[src/rtl/lvdt_pkg.sv]
// Shared types and sizing for the LVDT phase calibration logic.
// Provides the sweep FSM state encoding and the magnitude accumulator width helper.
package lvdt_pkg;

  localparam int PHASE_W_DEF  = 8;
  localparam int SAMPLE_W_DEF = 16;

  typedef logic [2:0] state_t;

  localparam state_t S_IDLE    = 3'd0;
  localparam state_t S_SETTLE  = 3'd1;
  localparam state_t S_ACCUM   = 3'd2;
  localparam state_t S_COMPARE = 3'd3;
  localparam state_t S_STEP    = 3'd4;
  localparam state_t S_APPLY   = 3'd5;

  // The absolute value is saturated, so 2^nsamp_log2 magnitudes fit without overflow.
  function automatic int mag_w(input int sample_w, input int nsamp_log2);
    return sample_w + nsamp_log2;
  endfunction

endpackage

[src/rtl/lvdt_mag_accum.sv]
// Saturating |sample| accumulator over 2^NSAMP_LOG2 qualified samples.
// full is combinational and marks the edge on which the last sample is added.
module lvdt_mag_accum
  import lvdt_pkg::*;
#(
  parameter int SAMPLE_W   = SAMPLE_W_DEF,
  parameter int NSAMP_LOG2 = 4,
  localparam int MAG_W     = mag_w(SAMPLE_W, NSAMP_LOG2)
) (
  input  logic                clk,
  input  logic                reset_n,
  input  logic                clr,
  input  logic                en,
  input  logic                sample_valid,
  input  logic [SAMPLE_W-1:0] sample_data,
  output logic [MAG_W-1:0]    acc,
  output logic                full
);

  localparam int CNT_W = (NSAMP_LOG2 > 0) ? NSAMP_LOG2 : 1;
  localparam logic [CNT_W-1:0]    CNT_LAST = CNT_W'((1 << NSAMP_LOG2) - 1);
  localparam logic [SAMPLE_W-1:0] MOST_NEG = {1'b1, {(SAMPLE_W-1){1'b0}}};
  localparam logic [SAMPLE_W-1:0] MOST_POS = {1'b0, {(SAMPLE_W-1){1'b1}}};

  logic [CNT_W-1:0]    cnt;
  logic [SAMPLE_W-1:0] mag;
  logic                take;

  // Most-negative input has no positive twin; clamp it to full-scale positive.
  always_comb begin
    mag = sample_data;
    if (sample_data == MOST_NEG)
      mag = MOST_POS;
    else if (sample_data[SAMPLE_W-1])
      mag = -sample_data;
  end

  assign take = en & sample_valid;
  assign full = take & (cnt == CNT_LAST);

  always_ff @(posedge clk or negedge reset_n) begin
    if (!reset_n) begin
      acc <= '0;
      cnt <= '0;
    end else if (clr) begin
      acc <= '0;
      cnt <= '0;
    end else if (take) begin
      acc <= acc + MAG_W'(mag);
      cnt <= cnt + 1'b1;
    end
  end

endmodule

[src/rtl/lvdt_phase_sweep_ctrl.sv]
// LVDT demod phase auto-calibration: sweeps phase, keeps the max-magnitude point, applies it.
// Define LVDT_PHASE_FINE_EN to add a step-1 fine pass around the coarse best before applying.
module lvdt_phase_sweep_ctrl
  import lvdt_pkg::*;
#(
  parameter int PHASE_W    = PHASE_W_DEF,
  parameter int SAMPLE_W   = SAMPLE_W_DEF,
  parameter int SETTLE_CYC = 1024,
  parameter int NSAMP_LOG2 = 4,
  parameter int STEP       = 4
) (
  input  logic                           clk,
  input  logic                           reset_n,
  input  logic                           start,
  input  logic                           abort,
  input  logic                           cpu_wr,
  input  logic [PHASE_W-1:0]             cpu_phase,
  input  logic                           sample_valid,
  input  logic [SAMPLE_W-1:0]            sample_data,
  output logic [PHASE_W-1:0]             phase_out,
  output logic                           busy,
  output logic                           done,
  output logic [PHASE_W-1:0]             best_phase,
  output logic [SAMPLE_W+NSAMP_LOG2-1:0] best_mag
);

  localparam int MAG_W  = mag_w(SAMPLE_W, NSAMP_LOG2);
  localparam int SCNT_W = $clog2(SETTLE_CYC + 1);
  localparam logic [SCNT_W-1:0]  SETTLE_LOAD = SCNT_W'(SETTLE_CYC - 1);
  localparam logic [PHASE_W:0]   STEP_EXT    = (PHASE_W+1)'(STEP);

  state_t             state;
  logic [PHASE_W-1:0] restore_phase;
  logic [PHASE_W-1:0] run_best_phase;
  logic [MAG_W-1:0]   run_best_mag;
  logic [MAG_W-1:0]   acc;
  logic [SCNT_W-1:0]  settle_cnt;
  logic               acc_clr;
  logic               acc_en;
  logic               acc_full;
  logic [PHASE_W:0]   next_coarse;
  logic               better;

  assign busy        = (state != S_IDLE);
  assign acc_clr     = (state == S_SETTLE) && (settle_cnt == '0);
  assign acc_en      = (state == S_ACCUM);
  assign next_coarse = {1'b0, phase_out} + STEP_EXT;
  // Equal magnitudes only move the best toward a lower phase.
  assign better = (acc > run_best_mag) ||
                  ((acc == run_best_mag) && (phase_out < run_best_phase));

`ifdef LVDT_PHASE_FINE_EN
  localparam logic [PHASE_W:0] REACH = (PHASE_W+1)'(STEP - 1);
  localparam logic [PHASE_W:0] PMAX  = {1'b0, {PHASE_W{1'b1}}};

  logic               fine;
  logic [PHASE_W-1:0] fine_end;
  logic [PHASE_W:0]   best_ext;
  logic [PHASE_W:0]   fine_lo;
  logic [PHASE_W:0]   fine_hi;

  assign best_ext = {1'b0, run_best_phase};
  assign fine_lo  = (best_ext > REACH) ? (best_ext - REACH) : '0;
  assign fine_hi  = ((best_ext + REACH) > PMAX) ? PMAX : (best_ext + REACH);
`endif

  lvdt_mag_accum #(
    .SAMPLE_W   (SAMPLE_W),
    .NSAMP_LOG2 (NSAMP_LOG2)
  ) u_mag_accum (
    .clk          (clk),
    .reset_n      (reset_n),
    .clr          (acc_clr),
    .en           (acc_en),
    .sample_valid (sample_valid),
    .sample_data  (sample_data),
    .acc          (acc),
    .full         (acc_full)
  );

  always_ff @(posedge clk or negedge reset_n) begin
    if (!reset_n) begin
      state          <= S_IDLE;
      phase_out      <= '0;
      restore_phase  <= '0;
      run_best_phase <= '0;
      run_best_mag   <= '0;
      settle_cnt     <= '0;
      best_phase     <= '0;
      best_mag       <= '0;
      done           <= 1'b0;
`ifdef LVDT_PHASE_FINE_EN
      fine           <= 1'b0;
      fine_end       <= '0;
`endif
    end else begin
      done <= 1'b0;
      if (busy && abort) begin
        phase_out <= restore_phase;
        state     <= S_IDLE;
      end else begin
        case (state)
          S_IDLE: begin
            if (start) begin
              restore_phase  <= phase_out;
              phase_out      <= '0;
              run_best_phase <= '0;
              run_best_mag   <= '0;
              settle_cnt     <= SETTLE_LOAD;
              state          <= S_SETTLE;
`ifdef LVDT_PHASE_FINE_EN
              fine           <= 1'b0;
`endif
            end else if (cpu_wr) begin
              phase_out <= cpu_phase;
            end
          end
          S_SETTLE: begin
            if (settle_cnt == '0)
              state <= S_ACCUM;
            else
              settle_cnt <= settle_cnt - 1'b1;
          end
          S_ACCUM: begin
            if (acc_full)
              state <= S_COMPARE;
          end
          S_COMPARE: begin
            if (better) begin
              run_best_mag   <= acc;
              run_best_phase <= phase_out;
            end
            state <= S_STEP;
          end
          S_STEP: begin
`ifdef LVDT_PHASE_FINE_EN
            if (fine) begin
              if (phase_out >= fine_end) begin
                state <= S_APPLY;
              end else begin
                phase_out  <= phase_out + 1'b1;
                settle_cnt <= SETTLE_LOAD;
                state      <= S_SETTLE;
              end
            end else if (next_coarse[PHASE_W]) begin
              fine       <= 1'b1;
              phase_out  <= fine_lo[PHASE_W-1:0];
              fine_end   <= fine_hi[PHASE_W-1:0];
              settle_cnt <= SETTLE_LOAD;
              state      <= S_SETTLE;
            end else begin
              phase_out  <= next_coarse[PHASE_W-1:0];
              settle_cnt <= SETTLE_LOAD;
              state      <= S_SETTLE;
            end
`else
            if (next_coarse[PHASE_W]) begin
              state <= S_APPLY;
            end else begin
              phase_out  <= next_coarse[PHASE_W-1:0];
              settle_cnt <= SETTLE_LOAD;
              state      <= S_SETTLE;
            end
`endif
          end
          S_APPLY: begin
            phase_out  <= run_best_phase;
            best_phase <= run_best_phase;
            best_mag   <= run_best_mag;
            done       <= 1'b1;
            state      <= S_IDLE;
          end
          default: state <= S_IDLE;
        endcase
      end
    end
  end

endmodule

[config.mk]
export PLATFORM = ihp-sg13g2
export DESIGN_NAME = lvdt_phase_sweep_ctrl
export DESIGN_NICKNAME = d
export VERILOG_FILES = /design/src/rtl/lvdt_pkg.sv /design/src/rtl/lvdt_mag_accum.sv /design/src/rtl/lvdt_phase_sweep_ctrl.sv
export SDC_FILE = /design/constraint.sdc
export NUM_CORES = 1
export LEC_CHECK = 0
export BUFFER_PORTS_ARGS = -buffer_cell sg13g2_buf_1
export CAP_MARGIN = 20
export CORE_UTILIZATION = 45
export DETAILED_ROUTE_END_ITERATION = 7
export PLACE_DENSITY_LB_ADDON = 0.15
export SETUP_SLACK_MARGIN = 0.05
export SLEW_MARGIN = 30
export SYNTH_ARGS = -nofsm -noshare
export SYNTH_HDL_FRONTEND = slang
export SYNTH_SLANG_ARGS = --single-unit
[constraint.sdc]
create_clock -name clk -period 3 [get_ports clk]
set_input_delay 0.3 -clock clk [delete_from_list [all_inputs] [get_ports clk]]
set_output_delay 0.3 -clock clk [all_outputs]
set_load 0.02 [all_outputs]
# Word level (Yosys, flattened, before mapping)

Cells that the tools add are included.

Bits in registers: 111
Input bits: 30
Output and inout port bits: 38
Word-level logic and storage cells: 84

$add $sub $neg: 5
Order comparisons: 2
Eq/ne operators: 17
Multiplexer cells: 29
Bitwise logic cells: 3
Reductions and logical operators: 17

Operator list:

| operator                                            | number |
|---|---|
| 2-to-1 mux 20 bit                                   | 4 |
| 2-to-1 mux 8 bit                                    | 6 |
| one-hot mux 20 bit (2 select lines)                 | 1 |
| 2-to-1 mux 11 bit                                   | 3 |
| one-hot mux 11 bit (3 select lines)                 | 1 |
| 2-to-1 mux 16 bit                                   | 2 |
| one-hot mux 8 bit (3 select lines)                  | 1 |
| adder 20 x 16 -> 20 bit                             | 1 |
| == test 20 bit                                      | 1 |
| > comparator 20 bit                                 | 1 |
| == test 16 bit (second input constant)              | 1 |
| negator 16 bit                                      | 1 |
| one-hot mux 8 bit (2 select lines)                  | 1 |
| 2-to-1 mux 3 bit                                    | 5 |
| one-hot mux 3 bit (5 select lines)                  | 1 |
| zero test 11 bit                                    | 1 |
| subtractor 11 x 1 -> 11 bit (second input constant) | 1 |
| adder 8 x 3 -> 9 bit (second input constant)        | 1 |
| != test 3 bit (second input constant)               | 3 |
| AND reduction 3 bit                                 | 3 |
| less-than comparator 8 bit                          | 1 |
| 2-to-1 mux 4 bit                                    | 2 |
| != test 2 bit (second input constant)               | 4 |
| == test 3 x 2 -> 1 bit (second input constant)      | 2 |
| other kinds (18)                                    | 25 |

# Depth between registers and ports, before layout

Gate-level depths: netlist (run 1).

Depth after elaboration: 6
Mapped depth: 18
Gate-level depth less buffers: 13

# Hierarchy

From an unflattened synthesis (run 1), not the netlist that was laid out.

Cell total of the unflattened synthesis: 981
Area total of the unflattened synthesis: 14,362.0 um^2

Modules (own cells, without submodules):

| module                | times used | cells an instance | area each (um^2) | seq. area each (um^2) |
|---|---|---|---|---|
| lvdt_phase_sweep_ctrl | 1          | 583               | 9,226.0          | 4,262.0 |
| lvdt_mag_accum        | 1          | 398               | 5,136.0          | 1,175.7 |

# Worst setup path before layout (run 1)

OpenSTA, ideal clock, no wires.

Kind: in2reg
Start: input port sample_data[2]
End: register u_mag_accum.acc[19]
Setup time: 0.120 ns
Arrival: 2.354 ns
Required time: 2.880 ns
Path slack: 0.526 ns
Cell stages on the path: 18
Path buffers: 5
Path through: buf_8 nor4_2 nand3_1 buf_4 nor3_2 o21ai_1 a22oi_1 buf_2 o21ai_1 a21o_1 buf_4 a221oi_1 o21ai_1 a221oi_1 buf_2 nand4_1 xor2_1 nor2_2

Longest elaborated chain between the ends: 6
Elaborated cells between the ends (all ways): 7

RTL lines:

| what                      | line                        | source |
|---|---|---|
| start, declared           | lvdt_phase_sweep_ctrl.sv:19 | `input logic [SAMPLE_W-1:0] sample_data,` |
| negator 16 bit            | lvdt_mag_accum.sv:35        | `mag = -sample_data;` |
| 2-to-1 mux 16 bit         | lvdt_mag_accum.sv:34        | `else if (sample_data[SAMPLE_W-1])` |
| 2-to-1 mux 16 bit *       | lvdt_mag_accum.sv:32        | `if (sample_data == MOST_NEG)` |
| adder 20 x 16 -> 20 bit * | lvdt_mag_accum.sv:49        | `acc <= acc + MAG_W'(mag);` |
| 2-to-1 mux 20 bit *       | lvdt_mag_accum.sv:48        | `end else if (take) begin` |
| 2-to-1 mux 20 bit *       | lvdt_mag_accum.sv:45        | `end else if (clr) begin` |
| end signal, assigned      | lvdt_mag_accum.sv:49        |  |
| end, declared             | lvdt_mag_accum.sv:16        | `output logic [MAG_W-1:0] acc,` |

Every way passes the cells marked *; elsewhere a longest branch is shown, timed or not. The select of a mux whose other input is x is not followed.
A chain may end at the register's enable or synchronous reset.

# Final worst setup path (run 1)

Start: input port sample_data[5]
End: register u_mag_accum.acc[19]

Same word-level chain as after synthesis.

==> impl_metrics.csv, run 1 <==
group,metric,value,unit
setup_path,start_kind,"input pin",
clocking,clock_latency,0.30,ns
yosys,synth_top_area_share,0.4166,
run_status,status,"complete, but fails checks",
run_status,violations,"fanout limit",
sta,clock_skew,0.01151,ns
floorplan,die_x,205.3,um
sta,min_period,2.649,ns
detailed_routing,route.antenna.remaining_nets,0,
clocking,tritoncts,"built",
place,dp_hpwl,18400,um
floorplan,die_area,42150,um2
sta,setup-tns-final,0,ns
detailed_routing,dr.pass1.iters,4,
sta,setup_viol,0,
place,dp_cells,947,
sta,min_period_over_period,0.8831,
sta,rsz0062_at_grt,"no",
yosys,ys_seq_area_frac,0.4166,
floorplan,core,28260,um2
place,port_buffers,67,
yosys,yosysUniqueCellTypes,32,
setup_path,rrSetupSlack,0.42,ns
sta,drv_fanout,1,
hold_path,holdPathStages,4,
yosys,syn_inst,889,
yosys,synth_top_cells_by_area,"dfrbpq_1 42%, mux2_1 8.1%, o21ai_1 8.0%, nand2_1 4.2%, a21oi_1 3.8%",
sta,final_max_slew_viol_count,0,
yosys,synth_area,13050,um2
place,dpl_worst_slack,0.05229,ns
clocking,cts_setup_buffers,0,
grt,grt_use_total,0.07422,
detailed_routing,vias,6011,
floorplan,start_util,0.4619,
clocking,cts_buffers,17,
yosys,synth_warnings,1,
pwr,leakagePower,949.2,nW
pwr,p_per_area,264.1,nW/um2
grt,grt_pass1_vias,6182,
pwr,peakVddDrop,9602,uV
floorplan,core.rowCount,44,
setup_path,reg2reg_from,"u_mag_accum.acc[4]$_DFFE_PN0P_",
setup_path,cpPeakStageDelay,0.34,ns
detailed_routing,first_iter_violations,245,
sta,fmax,0.3775,GHz
grt,grt-ovfl-total,0,
finish,fillCellCount,1650,
clocking,cts_root_buf,"buf_8",
finish,layout.nets,996,
yosys,ys_dominant_reg_cell,"dfrbpq_1",
setup_path,r2r-end,"u_mag_accum.acc[19]$_DFFE_PN0P_",
setup_path,path_class,"input pin to register",
detailed_routing,detail_route.wirelength,23160,um
hold_path,min_from,"cpu_phase[1]",
clocking,path_clk_slew,0.03,ns
finish,seqCellArea,5438,um2
floorplan,dieHeight,205.3,um
finish,n_antenna_cell,0,
clocking,htree_levels,4,
hold_path,whs_endpoint,"phase_out[1]$_DFFE_PN0P_",
sta,tightest_slew,0.4364,ns
finish,area_delta_synth_final,8.521,%
setup_path,worst_r2r_path_depth,14,
yosys,avgSynthCellArea,14.68,um2
clocking,clockBufferDepth,2,
finish,instances_no_fill,965,
finish,drive_above_1_share,0.02280,
sta,relSlewSlack,0.8259,
setup_path,cp_data_arrival_time,2.83,ns
yosys,yosysTopAreaCell,"dfrbpq_1",
detailed_routing,drt-vias-per-instance,6.229,
grt,grt_max_degree,17,
place,place_congestion,0.4969,
sta,fin_ws,0.3508,ns
setup_path,critPathCaptureType,"register",
yosys,ys_ff_latch,111,
sta,final_hold_viol_count,0,
hold_path,worstHoldPathType,"input pin to register",
grt,antenna_found_initial,0,
detailed_routing,drcViolationCount,0,
clocking,cts_hold_buf,0,
clocking,cts_resized,0,
clocking,clock_sinks,111,
grt,grt_first_pass_wirelength,37250,um
finish,utilization,0.5012,
yosys,synth_nets,919,
setup_path,crit_path_max_fanout,7,
setup_path,cp_cell_sequence,"buf_1, nor4_1, nand3_1, buf_1, nor2_2, a221oi_1, o21ai_1, o21ai_1, a21o_1, a221oi_1, o21ai_1, a221oi_1, nand4_1, xor2_1, nor2_2",
floorplan,tap_cells,0,
finish,multiInputGateArea,6731,um2
setup_path,cp.required,3.18,ns
floorplan,io_pins,68,
flow_run,drv_cap,0,
detailed_routing,wl_per_cell,23.99,um
setup_path,slowest_stage,"a221oi_1",
metal layers:
metal | track usage | wire length (um) | vias up
Metal1 | - | - | 3259
Metal2 | 0.1756 | 11970 | 2719
Metal3 | 0.1257 | 10960 | 33
Metal4 | 0.0003164 | 225 | 0
Metal5 | 0 | 0 | -
synthesized netlist by cell type, types with 18 or more instances:
| library cell | n |
|---|---|
| a21o_1 | 18 |
| a21oi_1 | 54 |
| and2_1 | 42 |
| buf_1 | 65 |
| dfrbpq_1 | 111 |
| inv_1 | 48 |
| mux2_1 | 58 |
| nand2_1 | 75 |
| nand2b_1 | 25 |
| nand3_1 | 23 |
| nor2_1 | 66 |
| nor2b_1 | 20 |
| nor3_1 | 34 |
| o21ai_1 | 115 |
| xnor2_1 | 28 |
cell type report:
| cell class | instances | area share |
|---|---|---|
| inverters | 48 | 0.01845 |
| clock buffers | 17 | 0.05290 |
| multi-input cells | 653 | 0.4752 |
| flip-flops and latches | 111 | 0.3839 |
| repair buffers | 135 | 0.06917 |
| clock inverters | 1 | 0.0003843 |
per-stage QoR:
stage	power [W]	hold WS [ns]	cell area, um2
after CTS	0.003760	0.2255	14170
after global placement	0.002549	0.2562	13410
after detailed placement	0.002550	0.2645	13410
after global routing	0.003865	0.2430	14170
final	0.003741	0.2511	14170
after floorplan	0.002446	0.2463	13050
cell families (layout without fill, tap and decap cells):
logic type	after synthesis	count (layout)	share of synthesized area
DFF	111	111	0.4166
and+or+nand+nor	337	337	0.2245
muxes	58	58	0.08063
xor gates and xnor gates	43	43	0.04782
AOI/OAI and AO/OA	215	215	0.1627
buffers and inverters	125	201	0.06770
cell usage in the layout, fill, tap and decap left out, drive strengths merged, types with 12 or more instances in the layout:
cell type,count
inv,49
nor2,68
a21oi,55
xnor2,28
mux2,58
nor2b,20
o21ai,115
nor3,35
dfrbpq,111
a21o,18
and2,42
a221oi,15
buf,152
xor2,15
nand2b,25
nand3,23
nand2,75
a22oi,12
sequential cells by signal, indices dropped and copies added (netlist names):
signal,cells
best_mag,20
run_best_mag,20
u_mag_accum.acc,20
settle_cnt,11
best_phase,8
phase_out,8
restore_phase,8
run_best_phase,8
u_mag_accum.cnt,4
state,3
done,1
worst max-delay path: cells and delay by family:
kind	cells	cell delay, ns
xor+xnor	1	0.14
compound gates	7	1.30
simple gates	5	0.85
buf+inv	2	0.26
power breakdown:
part | internal [W] | switching [W] | total (W)
combinational | 0.000136 | 0.000218 | 0.000355
sequential | 0.00212 | 0.0000600 | 0.00218
clock | 0.000799 | 0.000409 | 0.00121
worst max path at each step:
| stage | from | to | cells after the start |
|---|---|---|---|
| floorplan | sample_data[2] | u_mag_accum.acc[19]$_DFFE_PN0P_ | 18 |
| global placement | sample_data[5] | u_mag_accum.acc[19]$_DFFE_PN0P_ | 15 |
| detailed placement | sample_data[5] | u_mag_accum.acc[19]$_DFFE_PN0P_ | 15 |
| CTS | sample_data[5] | u_mag_accum.acc[19]$_DFFE_PN0P_ | 15 |
| global route | sample_data[5] | u_mag_accum.acc[17]$_DFFE_PN0P_ | 15 |
| finish | sample_data[5] | u_mag_accum.acc[19]$_DFFE_PN0P_ | 15 |
No activity file was read; power rests on OpenSTA's default activity.
==> run 2, diff against run 1 <==
--- a/config.mk
+++ b/config.mk
@@ -14,4 +14,5 @@
 export SLEW_MARGIN = 30
 export SYNTH_ARGS = -nofsm -noshare
 export SYNTH_HDL_FRONTEND = slang
+export SYNTH_HIERARCHICAL = 1
 export SYNTH_SLANG_ARGS = --single-unit
==> impl_metrics.csv, run 2 <==
group,metric,value,unit
sta,relSlewSlack,0.8118,
detailed_routing,first_iter_violations,394,
sta,drv_fanout,1,
floorplan,start_util,0.4638,
floorplan,dieHeight,213.7,um
sta,tightest_slew,0.4719,ns
finish,n_antenna_cell,0,
yosys,synth_top_area_share,0.3786,
clocking,cts_root_buf,"buf_8",
clocking,cts_hold_buf,0,
detailed_routing,detail_route.wirelength,26450,um
sta,final_hold_viol_count,0,
pwr,power.total,0.004094,W
clocking,tritoncts,"built",
grt,globalRoutemetal2Util,0.1837,
clocking,clock_sinks,111,
sta,min_period_over_period,0.8087,
sta,clock_skew,0.01780,ns
clocking,path_clk_slew,0.03,ns
place,place_congestion,0.5016,
detailed_routing,drcViolationCount,0,
place,port_buffers,67,
yosys,ys_ff_latch,111,
hold_path,worstHoldPathType,"register to register",
sta,min_period,2.426,ns
finish,layout.nets,1106,
grt,use_metal3,0.1313,
grt,grt_use_total,0.07804,
run_status,status,"complete, but fails checks",
yosys,synth_area,14360,um2
clocking,clockBufferDepth,2,
floorplan,core.rowCount,46,
pwr,leakagePower,1042,nW
grt,grt.metal4_usage,0.002326,
yosys,synth_warnings,4,
clocking,clock_latency,0.31,ns
detailed_routing,vias,6897,
clocking,cts_buffers,17,
yosys,avgSynthCellArea,14.64,um2
finish,fillCellCount,1857,
yosys,synth_nets,1011,
setup_path,path_class,"input pin to register",
pwr,peakVddDrop,4231,uV
detailed_routing,wl_per_cell,24.61,um
place,dp_hpwl,20830,um
yosys,ys_seq_area_frac,0.3786,
grt,grt_max_degree,17,
setup_path,crit_path_max_fanout,7,
sta,setup-tns-final,0,ns
setup_path,critPathCaptureType,"register",
finish,reg.largest.list,"best_mag: 20 flops, run_best_mag: 20 flops, u_mag_accum/acc: 20 flops",
floorplan,die_x,213.7,um
yosys,syn_inst,981,
clocking,htree_levels,4,
setup_path,cp_data_arrival_time,2.62,ns
grt,grt_pass1_vias,6984,
finish,drive_above_1_share,0.03907,
yosys,synth_most_common_cell,"o21ai_1",
finish,mostFrequentLayoutCells,"155 x buf_1, 125 x o21ai_1, 111 x dfrbpq_1",
grt,grt-ovfl-total,0,
run_status,violations,"fanout limit",
finish,layout_commonest_cell,"buf_1",
yosys,synth_top_cells_by_area,"dfrbpq_1 38%, o21ai_1 7.9%, mux2_1 6.2%, a21oi_1 4.9%, nor2_1 4.1%",
finish,area_delta_synth_final,6.721,%
clocking,cts_setup_buffers,0,
sta,setup_viol,0,
setup_path,start_kind,"input pin",
grt,busiest_layer,"Metal2",
clocking,cts_resized,0,
grt,grt_first_pass_wirelength,42760,um
detailed_routing,dr.pass1.iters,4,
flow_run,drv_cap,0,
sta,final_max_slew_viol_count,0,
yosys,yosysTopAreaCell,"dfrbpq_1",
floorplan,tap_cells,0,
floorplan,die_area,45650,um2
yosys,yosysUniqueCellTypes,42,
sta,rsz0062_at_grt,"no",
setup_path,cp.required,3.19,ns
detailed_routing,route.antenna.remaining_nets,0,
floorplan,io_pins,68,
grt,antenna_found_initial,0,
detailed_routing,drt-vias-per-instance,6.416,
floorplan,core,30960,um2
sta,fmax,0.4122,GHz
pwr,p_per_area,267.1,nW/um2
yosys,ys_dominant_reg_cell,"dfrbpq_1",
yosys,synthTopCellsByCount,"125 x o21ai_1, 111 x dfrbpq_1, 81 x nor2_1",
[run 2: metal layers]
metal | vias up | routed length, um
Metal5 | - | 0
Metal4 | 0 | 712
Metal3 | 126 | 12400
Metal2 | 3102 | 13340
Metal1 | 3669 | -
[run 2: layout make-up]
cell class / count / area [um2] / area share
timing repair buffer: 157 / 1143 / 0.07457
multi-input combinational: 718 / 7602 / 0.4960
clock inverter: 1 / 5.443 / 0.0003551
clock buffer: 17 / 749.3 / 0.04889
sequential: 111 / 5438 / 0.3548
inverter: 71 / 390.1 / 0.02545
[run 2: critical path, stage by stage]
cell	delay [ns]
buf_1	0.09
nor4_2	0.23
nand4_1	0.32
o21ai_1	0.25
a21oi_1	0.11
a22oi_1	0.13
nand4_1	0.17
a22oi_1	0.17
buf_1	0.18
a221oi_1	0.10
nand2b_1	0.13
a21o_1	0.13
mux2_1	0.14
mux2_1	0.15
[run 2: path summary, 6_finish.rpt]
kind | depth (start not counted) | startpoint | slack, ns | endpoint
max | 14 | sample_data[10] | 0.57 | u_mag_accum/acc[12]$_DFFE_PN0P_
min in group asynchronous | 1 | reset_n | 0.39 | best_mag[0]$_DFFE_PN0P_
min | 2 | restore_phase[5]$_DFFE_PN0P_ | 0.29 | restore_phase[5]$_DFFE_PN0P_
max in group asynchronous | 4 | reset_n | 1.87 | phase_out[3]$_DFFE_PN0P_
min reg2reg | 2 | restore_phase[5]$_DFFE_PN0P_ | 0.29 | restore_phase[5]$_DFFE_PN0P_
max reg2reg | 13 | u_mag_accum/acc[0]$_DFFE_PN0P_ | 0.78 | u_mag_accum/acc[12]$_DFFE_PN0P_
[run 2: power by group]
part	internal [W]	switching, W
combinational	0.000244	0.000320
clock	0.000800	0.000418
sequential	0.00220	0.000113
[run 2: cell families after synthesis]
group                  share of synthesized area
AO/OA/AOI/OAI                             0.1767
XOR/XNOR                                 0.05761
buffers and inverters                    0.09210
flip-flops                                0.3786
multiplexers                             0.06468
AND/OR/NAND/NOR                           0.2303
[run 2: metrics by stage]
step | cells | utilization | setup WS (ns) | cell area (um2) | hold slack, ns
4_1_cts | 1075 | 0.4950 | 0.5845 | 15330 | 0.2857
3_3_place_gp | 1057 | 0.4706 | 0.2994 | 14570 | 0.2764
6_report | 1075 | 0.4950 | 0.5738 | 15330 | 0.2858
3_5_place_dp | 1057 | 0.4706 | 0.2601 | 14570 | 0.2762
2_1_floorplan | 981 | - | 0.6849 | 14360 | 0.2623
5_1_grt | 1075 | 0.4950 | 0.3977 | 15330 | 0.2670
==> run 3, diff against run 2 <==
==> constraint.sdc (replaced) <==
create_clock -name clk -period 2.5 [get_ports clk]
set_input_delay 0.25 -clock clk [delete_from_list [all_inputs] [get_ports clk]]
set_output_delay 0.25 -clock clk [all_outputs]
set_load 0.02 [all_outputs]
==> impl_metrics.csv, run 3 (same netlist as run 2, synthesis figures left out) <==
group,metric,value,unit
detailed_routing,route.antenna.remaining_nets,0,
finish,reg.largest.list,"best_mag: 20 flops, run_best_mag: 20 flops, u_mag_accum/acc: 20 flops",
setup_path,rrSetupSlack,0.37,ns
clocking,cts_root_buf,"buf_8",
setup_path,critPathCaptureType,"register",
setup_path,cp_data_arrival_time,2.37,ns
finish,instances_no_fill,1106,
sta,drv_fanout,1,
detailed_routing,vias,6996,
pwr,peakVddDrop,4561,uV
hold_path,holdPathStages,5,
place,dp_cells,1088,
sta,rsz0062_at_grt,"no",
pwr,switching_power,0.001022,W
sta,relSlewSlack,0.8481,
pwr,combPwrFrac,0.141,
floorplan,die_area,45650,um2
detailed_routing,drt-vias-per-instance,6.325,
sta,min_period_over_period,0.8756,
place,dp_hpwl,21400,um
hold_path,worstHoldPathType,"input pin to register",
floorplan,core,30960,um2
setup_path,crit_path_max_fanout,7,
run_status,violations,"fanout limit",
floorplan,core.rowCount,46,
finish,layout_commonest_cell,"buf_1",
pwr,p_per_area,316.3,nW/um2
pwr,leakagePower,1029,nW
setup_path,r2r-end,"u_mag_accum/acc[12]$_DFFE_PN0P_",
clocking,clock_latency,0.30,ns
sta,clock_skew,0.003286,ns
clocking,path_clk_slew,0.03,ns
grt,antenna_found_initial,0,
sta,holdWs,0.2558,ns
flow_run,drv_cap,0,
clocking,cts_hold_buf,0,
floorplan,io_pins,68,
clocking,clockBufferDepth,2,
setup_path,worst_r2r_path_depth,13,
setup_path,cp.required,2.68,ns
sta,setup_viol,0,
clocking,clock_sinks,111,
pwr,pwr-share-seq,0.563,
setup_path,slowest_stage,"and4_1",
finish,area_delta_synth_final,8.300,%
place,port_buffers,67,
sta,final_max_slew_viol_count,0,
floorplan,die_x,213.7,um
finish,drive_above_1_share,0.03888,
finish,mostFrequentLayoutCells,"185 x buf_1, 125 x o21ai_1, 111 x dfrbpq_1",
finish,fillCellCount,1853,
detailed_routing,detail_route.wirelength,26950,um
setup_path,cp_cell_sequence,"buf_1, nor4_2, and4_1, a221oi_1, or2_1, a22oi_1, nand4_1, a22oi_1, buf_2, a221oi_1, nand2b_1, a21o_1, mux2_1, mux2_1",
clocking,cts_resized,0,
setup_path,start_kind,"input pin",
place,place_area,14800,um2
detailed_routing,drcViolationCount,0,
sta,fmax,0.4568,GHz
detailed_routing,wl_metal4,454,um
clocking,cts_buffers,17,
sta,tightest_slew,0.3810,ns
detailed_routing,wl_per_cell,24.37,um
pwr,power.share.clock,0.296,
detailed_routing,first_iter_violations,326,
detailed_routing,dr.pass1.iters,4,
clocking,htree_levels,4,
grt,grt_pass1_vias,7180,
pwr,intPower,0.003897,W
setup_path,reg2reg_from,"u_mag_accum/acc[0]$_DFFE_PN0P_",
detailed_routing,metal2Wirelength,13760,um
setup_path,cpPeakStageDelay,0.27,ns
clocking,tritoncts,"built",
floorplan,start_util,0.4638,
grt,grt_max_degree,17,
grt,grt_use_total,0.07999,
place,place_congestion,0.4984,
floorplan,dieHeight,213.7,um
grt,grt-ovfl-total,0,
finish,layout.nets,1137,
sta,setup-tns-final,0,ns
setup_path,path_class,"input pin to register",
sta,final_hold_viol_count,0,
clocking,cts_setup_buffers,0,
run_status,status,"complete, but fails checks",
hold_path,whs_endpoint,"u_mag_accum/acc[13]$_DFFE_PN0P_",
sta,min_period,2.189,ns
finish,n_antenna_cell,0,
finish,design_area,15550,um2
hold_path,min_from,"sample_valid",
pwr,netSwitchingFraction,0.2077,
floorplan,tap_cells,0,
grt,grt_first_pass_wirelength,43810,um
detailed_routing,routed-wl-metal3,12730,um
## run 3: cell types whose count changed in the layout (fill, tap and decap cells not counted)
| cell | delta |
|---|---|
| buf_1 | +30 |
| buf_2 | +1 |
## run 3: routing by layer
metal / GRT usage / vias up / part of all wire
Metal1: - / 3739 / -
Metal4: 0.001163 / 0 / 0.017
Metal3: 0.1335 / 95 / 0.47
Metal2: 0.1908 / 3162 / 0.51
Metal5: 0 / - / 0
## run 3: how the worst max path moves through the flow
stage,startpoint,endpoint,slack [ns],cells past startpoint
detailed placement,sample_data[1],u_mag_accum/acc[17]$_DFFE_PN0P_,0.0004,15
CTS,sample_data[1],u_mag_accum/acc[17]$_DFFE_PN0P_,0.32,15
global route,sample_data[0],u_mag_accum/acc[17]$_DFFE_PN0P_,0.07,15
floorplan,sample_data[8],u_mag_accum/acc[19]$_DFFE_PN0P_,0.23,16
global placement,sample_data[11],u_mag_accum/acc[12]$_DFFE_PN0P_,0.06,14
finish,sample_data[11],u_mag_accum/acc[12]$_DFFE_PN0P_,0.31,14
## run 3: final cells by class
class / instances / area [um2] / area share
clock buffers: 17 / 749.3 / 0.04817
repair buffers: 188 / 1370 / 0.08807
inverters: 71 / 390.1 / 0.02508
multi-input cells: 718 / 7602 / 0.4887
clock inverters: 1 / 5.443 / 0.0003499
flip-flops and latches: 111 / 5438 / 0.3496
## run 3: through the flow
stage / util / power [W] / worst slack [ns]
after floorplan: - / 0.003303 / 0.2349
after global placement: 0.4780 / 0.003477 / 0.06109
after detailed placement: 0.4780 / 0.003486 / 0.0004048
after CTS: 0.5023 / 0.004946 / 0.3233
after global routing: 0.5023 / 0.005103 / 0.06888
final: 0.5023 / 0.004920 / 0.3109
## run 3: critical path, delay by kind of cell
kind	cells	cell delay [ns]
mux	2	0.30
simple gates	5	0.94
buf+inv	2	0.26
compound gates	5	0.63
## run 3: power groups by stage
stage                     logic (W)  registers (W)  clock network, W
final                      0.000695        0.00277           0.00145
after global routing       0.000771        0.00279           0.00154
after CTS                  0.000695        0.00277           0.00148
after detailed placement   0.000693        0.00279                 0
after global placement     0.000683        0.00279                 0
after floorplan            0.000543        0.00276                 0
